### src/rtl/det_stream_arbiter.sv
// rtl/det_stream_arbiter.sv - round-robin share of one serial pattern detector between two word requesters
module det_stream_arbiter #(
    parameter int W       = 8,
    parameter int CW      = 4,
    parameter int DET_LAT = 1
) (
    input  logic          clk,
    input  logic          reset,
    input  logic          req0,
    input  logic          req1,
    input  logic [W-1:0]  data0,
    input  logic [W-1:0]  data1,
    output logic          gnt0,
    output logic          gnt1,
    output logic          det_rst,
    output logic          det_in,
    input  logic          det_out,
    output logic          done,
    output logic          done_id,
    output logic [CW-1:0] match_cnt
);

    localparam int KMAX = W + DET_LAT;
    localparam int KW   = $clog2(KMAX + 1);

    typedef enum logic [2:0] {IDLE, CLR, SHIFT, DRAIN, DONE} state_t;

    state_t        state, state_nxt;
    logic [W-1:0]  sr;
    logic          cur_id;
    logic          last_id;
    logic [KW-1:0] k;
    logic [CW-1:0] cnt;
    logic [CW-1:0] cnt_nxt;
    logic          pick1;
    logic          hit;

    always_comb begin
        state_nxt = state;
        gnt0      = 1'b0;
        gnt1      = 1'b0;
        det_rst   = !reset;
        det_in    = 1'b0;
        done      = 1'b0;
        // requester 1 wins alone, or on a tie when requester 0 was served last
        pick1     = req1 && (!req0 || !last_id);
        case (state)
            IDLE: begin
                if (reset && (req0 || req1)) begin
                    gnt0      = !pick1;
                    gnt1      = pick1;
                    state_nxt = CLR;
                end
            end
            CLR: begin
                det_rst   = 1'b1;
                state_nxt = SHIFT;
            end
            SHIFT: begin
                det_in = reset & sr[W-1];
                if (k == KW'(W - 1))
                    state_nxt = (DET_LAT == 0) ? DONE : DRAIN;
            end
            DRAIN: begin
                if (k == KW'(KMAX - 1))
                    state_nxt = DONE;
            end
            DONE: begin
                done      = reset;
                state_nxt = IDLE;
            end
            default: state_nxt = IDLE;
        endcase
        // only count flags that belong to bits of this word, skipping the detector latency
        hit     = (state == SHIFT || state == DRAIN) && det_out && (k >= KW'(DET_LAT));
        cnt_nxt = cnt + CW'(hit);
    end

    always_ff @(posedge clk) begin
        if (!reset) begin
            state     <= IDLE;
            sr        <= '0;
            cur_id    <= 1'b0;
            last_id   <= 1'b1;
            k         <= '0;
            cnt       <= '0;
            done_id   <= 1'b0;
            match_cnt <= '0;
        end else begin
            state <= state_nxt;
            if (gnt0 || gnt1) begin
                sr      <= gnt1 ? data1 : data0;
                cur_id  <= gnt1;
                last_id <= gnt1;
            end
            if (state == CLR) begin
                k   <= '0;
                cnt <= '0;
            end else if (state == SHIFT || state == DRAIN) begin
                k   <= k + KW'(1);
                cnt <= cnt_nxt;
                if (state == SHIFT)
                    sr <= {sr[W-2:0], 1'b0};
            end
            // results are published on entry to DONE and held until the next one
            if (state_nxt == DONE && state != DONE) begin
                done_id   <= cur_id;
                match_cnt <= cnt_nxt;
            end
        end
    end

endmodule

### config.mk
export PLATFORM = ihp-sg13g2
export DESIGN_NAME = det_stream_arbiter
export DESIGN_NICKNAME = d
export VERILOG_FILES = /design/src/rtl/det_stream_arbiter.sv
export SDC_FILE = /design/constraint.sdc
export NUM_CORES = 1
export LEC_CHECK = 0
export ABC_AREA = 1
export CAP_MARGIN = 20
export CORE_MARGIN = 24
export CORE_UTILIZATION = 35
export DETAILED_ROUTE_END_ITERATION = 8
export DONT_BUFFER_PORTS = 1
export MAX_ROUTING_LAYER = Metal4
export PLACE_DENSITY = 0.53
export SYNTH_ARGS = -nofsm -noshare
export SYNTH_HDL_FRONTEND = slang
export SYNTH_SLANG_ARGS = --single-unit
### constraint.sdc
create_clock -name clk -period 0.9 [get_ports clk]
set_input_delay 0.135 -clock clk [delete_from_list [all_inputs] [get_ports clk]]
set_output_delay 0.135 -clock clk [all_outputs]
set_load 0.05 [all_outputs]
; After elaboration in Yosys (flattened, before gate mapping)
; Index checks and enable logic that the tools add are counted.
[classes]
n_addsub = 2
mux = 16
n_lt_le_gt_ge = 1
n_reduce_logical = 15
eq_ne = 8
bitwise = 2
[op_table]
columns = cell, count
row1 = $mux 8, 5
row2 = $pmux 3 s4, 1
row3 = $mux 3, 3
row4 = $mux 1, 7
row5 = $eq 3x2->1 const B, 2
row6 = $eq 3x3->1 const B, 2
row7 = $logic_and 1x1->1, 5
row8 = $add 4x1->4, 1
row9 = $add 4x1->4 const B, 1
row10 = $eq 4x3->1 const B, 1
row11 = $eq 4x4->1 const B, 1
row12 = $ge 4x1->1 const B, 1
row13 = $logic_not 1->1, 4
row14 = $logic_or 1x1->1, 4
row15 = $eq 3x1->1 const B, 1
row16 = $logic_not 3->1, 1
row17 = $ne 3x3->1 const B, 1
row18 = $reduce_or 2->1, 1
row19 = $and 1x1->1, 1
row20 = $not 1->1, 1
[word_totals]
register_bits = 26
elab_cells = 52
in_bits = 21

; Depth between registers and ports, before layout
[depth]
word_depth = 11
depth_mapped = 10
depth_no_buf = 10

; Least setup slack after synthesis
; OpenSTA, ideal clock, no wires.
[synth_timing]
kind = flip-flop to flip-flop
start = reg state[0]
end = reg sr[2]
path_buffers = 0
arrival_ps = 966
path_stages_with_launch = 9
path_slack_ps = -186
t_required_ps = 780
cell_sequence = dfrbpq_1 -> inv_2 -> nand2_1 -> nor3_2 -> nand2_2 -> nor2_2 -> nand2_1 -> and3_1 -> nor2_1
[synth_between]
elab_chain_cells = 7
word_cells_on_any_way = 13
[synth_rtl]
columns = element, line
row1 = "start, declared", 28  ; state_t state, state_nxt;
row2 = "start signal, assigned", 90  ; state <= state_nxt;
row3 = $logic_not 3->1 (*), 47  ; case (state)
row4 = $mux 1 (*), 47
row5 = net gnt0, 13  ; output logic gnt0,
row6 = $logic_or 1x1->1 (*), 91  ; if (gnt0 || gnt1) begin
row7 = $mux 8 (*), 91
row8 = $mux 8, 102  ; if (state == SHIFT)
row9 = $mux 8, 99  ; end else if (state == SHIFT || state == DRAIN) begin
row10 = $mux 8 (*), 96  ; if (state == CLR) begin
row11 = "end signal, assigned", 92  ; sr <= gnt1 ? data1 : data0;
row12 = "end signal, assigned", 103  ; sr <= {sr[W-2:0], 1'b0};
row13 = "end, declared", 29  ; logic [W-1:0] sr;
; The timed path passes the listed nets; every way through them passes the cells marked *.
; A chain may end at the register's enable or synchronous reset.

; Final worst setup path
[layout_timing]
start = reg state[1]
end = out gnt0
[layout_between]
elab_chain_cells = 2
[layout_rtl]
columns = element, line
row1 = $logic_not 3->1, 47
row2 = $mux 1, 47
row3 = "end, declared", 13
; No other way between the ends.

==> out/qor.yml <==
worst_hold_path:
  min_from: "reset"
  hp-class: "input pin to flip-flop"
  holdPathEnd: "sr[0]"
  whs_path_depth: 2
yosys:
  synth_warnings: 1
  synth_seq_cells: 26
  ys_seq_area_share_pct: 52.82
  synth_cell_type_count: 23
  syn_area_per_cell_sq_um: 15.26
  syn_area_sq_mm: 0.002411
  postSynthCellCount: 158
clock_tree:
  clk_pin_slew_worst_paths_ns: 0.05
  cts_max_level: 2
  tritoncts: "done"
  clock_sinks: 26
  holdBufCountCts: 0
  cts_buffers: 5
  clockBufferDepth: 2
  insertion_delay_ns: 0.20
  clock-root-buffer: "buf_4"
grt:
  grtUsageTotal_pct: 5.590
  overflow: 0
  grt_pass1_wl_microns: 7898
  antenna_found_initial: 0
  grt_pass1_vias: 1329
  grt_max_degree: 16
worst_setup_path:
  cp-start-kind: "flip-flop"
  ff2ff_path_depth: 10
  cp_max_fo: 3
  r2r_setup_slack_ns: -0.15
  crit-reg2reg-launch: "state[1]"
  critical_path_required_ns: 0.76
  crit_start: "state[1]"
  endpoint_kind: "output pin"
  cp.arrival_ns: 0.93
  worstSetupPathType: "flip-flop to output pin"
  rr_endpoint: "sr[3]"
power_and_ir_drop:
  vdd_drop_max_mv: 6.634
  p_leak_nw: 213.2
  power_density_mw_per_mm2: 716.6
floorplan:
  die_x_microns: 131.0
  coreArea_sq_mm: 0.006554
  start_util_pct: 36.79
  fp.dieArea_sq_mm: 0.01716
  die_y_microns: 131.0
  taps: 0
  fp-row-count: 21
  io_pins: 31
cells_and_area:
  fill_cells: 374
  area_delta_synth_final_pct: 45.97
  layout-drive-gt1-share_pct: 30.54
  stdcell_area_sq_mm: 0.003520
  n_antenna_cell: 0
  nets: 260
  final_core_util_pct: 53.71
timing:
  worst_pin_slew_ns: 0.2304
  drv_slew: 0
  finalSetupViolations: 31
  rsz0062_at_grt: "yes"
  slew_headroom_pct: 90.81
  fmaxAchievable_ghz: 0.9348
  period_minus_slack_ns: 1.070
  setup_slack_ns: -0.1697
  fin_hold_ws_ns: 0.02520
  clock_skew_ns: 0.004699
  drv_fanout: 0
  hold_viol_final: 0
  fin_crit_sh_pct: 118.9
  tns_ns: -3.040
routing:
  dr.pass1.iters: 4
  dr_wl_metal3_microns: 2090
  first_iter_violations: 53
  drc: 0
  wl_per_cell_microns: 21.32
  wirelength_microns: 5096
  ant_nets: 0
  vias: 1190
  wl_metal2_microns: 2951
  dr_wl_metal4_microns: 54
  vias_per_cell: 4.979
placed_design:
  gp_congestion: 0.6044
  place_area_sq_mm: 0.002952
  post-dp-hpwl_microns: 3775
  numPortBuffers: 0
run_status:
  violations: "setup timing"
  outcome: "complete, but fails checks"
run:
  cap_violations: 0
-- sequential cells by signal, summed over array words and instances, names as in the netlist --
name       cells
cnt            4
cur_id         1
done_id        1
k              4
last_id        1
match_cnt      4
sr             8
state          3
-- report_power, final --
part           internal, mW  total (mW)  switching [mW]
Clock                 0.213       0.478           0.265
Sequential             1.63        1.66          0.0258
Combinational         0.204       0.386           0.181
-- cells in the final DEF, fill, tap and decap left out --
master and n:
buf_1 27, a21oi_1 12, nor2b_2 4, buf_2 7
nand2_1 15, nand3_1 5, a21oi_2 9, inv_1 15
a22oi_1 3, inv_4 4, dfrbpq_1 23, buf_8 13
xor2_1 1, and3_1 4, o21ai_1 11, xnor2_1 2
nor3_2 7, nand2_2 10, buf_16 3, nor2_2 5
dfrbpq_2 3, nor2_1 14, tiehi 26, inv_2 2
nand2b_1 2, nor3_1 4, buf_4 6, nor2b_1 2
-- what timing repair did --
| action | in CTS | in global routing |
|---|---|---|
| setup endpoints to repair | 24 | 31 |
| resized for setup | 21 | 39 |
| pin swaps | 10 | 12 |
| setup buffers | 14 | 2 |
-- logic make-up after synthesis --
family	share of synthesized area (%)
and+or+nand+nor	26.34
buffers and inverters	5.343
AOI/OAI and AO/OA	13.39
xor gates and xnor gates	1.806
other	0.3010
DFF	52.82
-- cell usage after synthesis --
master | count | share of area (%)
a21oi_1 | 21 | 7.9
a22oi_1 | 3 | 1.3
and3_1 | 4 | 2.1
buf_1 | 1 | 0.30
buf_2 | 1 | 0.38
dfrbpq_1 | 26 | 53
inv_1 | 16 | 3.6
inv_2 | 2 | 0.60
inv_4 | 1 | 0.45
nand2_1 | 23 | 6.9
nand2_2 | 2 | 0.90
nand2b_1 | 2 | 0.75
nand3_1 | 5 | 1.9
nor2_1 | 16 | 4.8
nor2_2 | 3 | 1.4
nor2b_1 | 4 | 1.5
nor2b_2 | 2 | 1.1
nor3_1 | 8 | 3.0
nor3_2 | 3 | 2.0
o21ai_1 | 11 | 4.1
tiehi | 1 | 0.30
xnor2_1 | 2 | 1.2
xor2_1 | 1 | 0.60
-- metrics by stage --
step                      total power [mW]  worst slack, ns  cells
after global routing                 2.607          -0.2464    239
after CTS                            2.458          -0.1622    240
after floorplan                      1.838          -0.1802    183
final                                2.522          -0.1697    239
after detailed placement             1.928         -0.08488    221
after global placement               1.924         -0.06356    221
-- worst max path at each step --
stage,slack [ns],end,cells past startpoint
final,-0.17,gnt0,6
after global placement,-0.06,sr[2],9
after CTS,-0.16,gnt0,6
after global routing,-0.25,det_rst,6
after detailed placement,-0.08,sr[2],9
after floorplan,-0.18,sr[2],8
-- metal layers --
layer   share of wire [%]  GRT usage, %
Metal5                  0             -
Metal4                1.1             0
Metal3                 41         6.531
Metal2                 58         9.952
-- worst max-delay path, stage by stage (launching register included) --
cell	delay, ns
dfrbpq_2	0.21
buf_4	0.08
nor3_2	0.11
nand2_2	0.07
nor2_2	0.09
buf_8	0.10
buf_16	0.07
-- layout make-up --
class	instances	area (sq um)	share of cell area (%)
Multi-Input combinational cell	110	1123	31.91
Timing Repair Buffer	51	716.7	20.36
Inverter	19	128.8	3.660
Tie cell	26	188.7	5.361
Sequential cell	26	1279	36.34
Clock inverter	2	10.89	0.3093
Clock buffer	5	72.58	2.062
(Power assumes the default switching activity.)
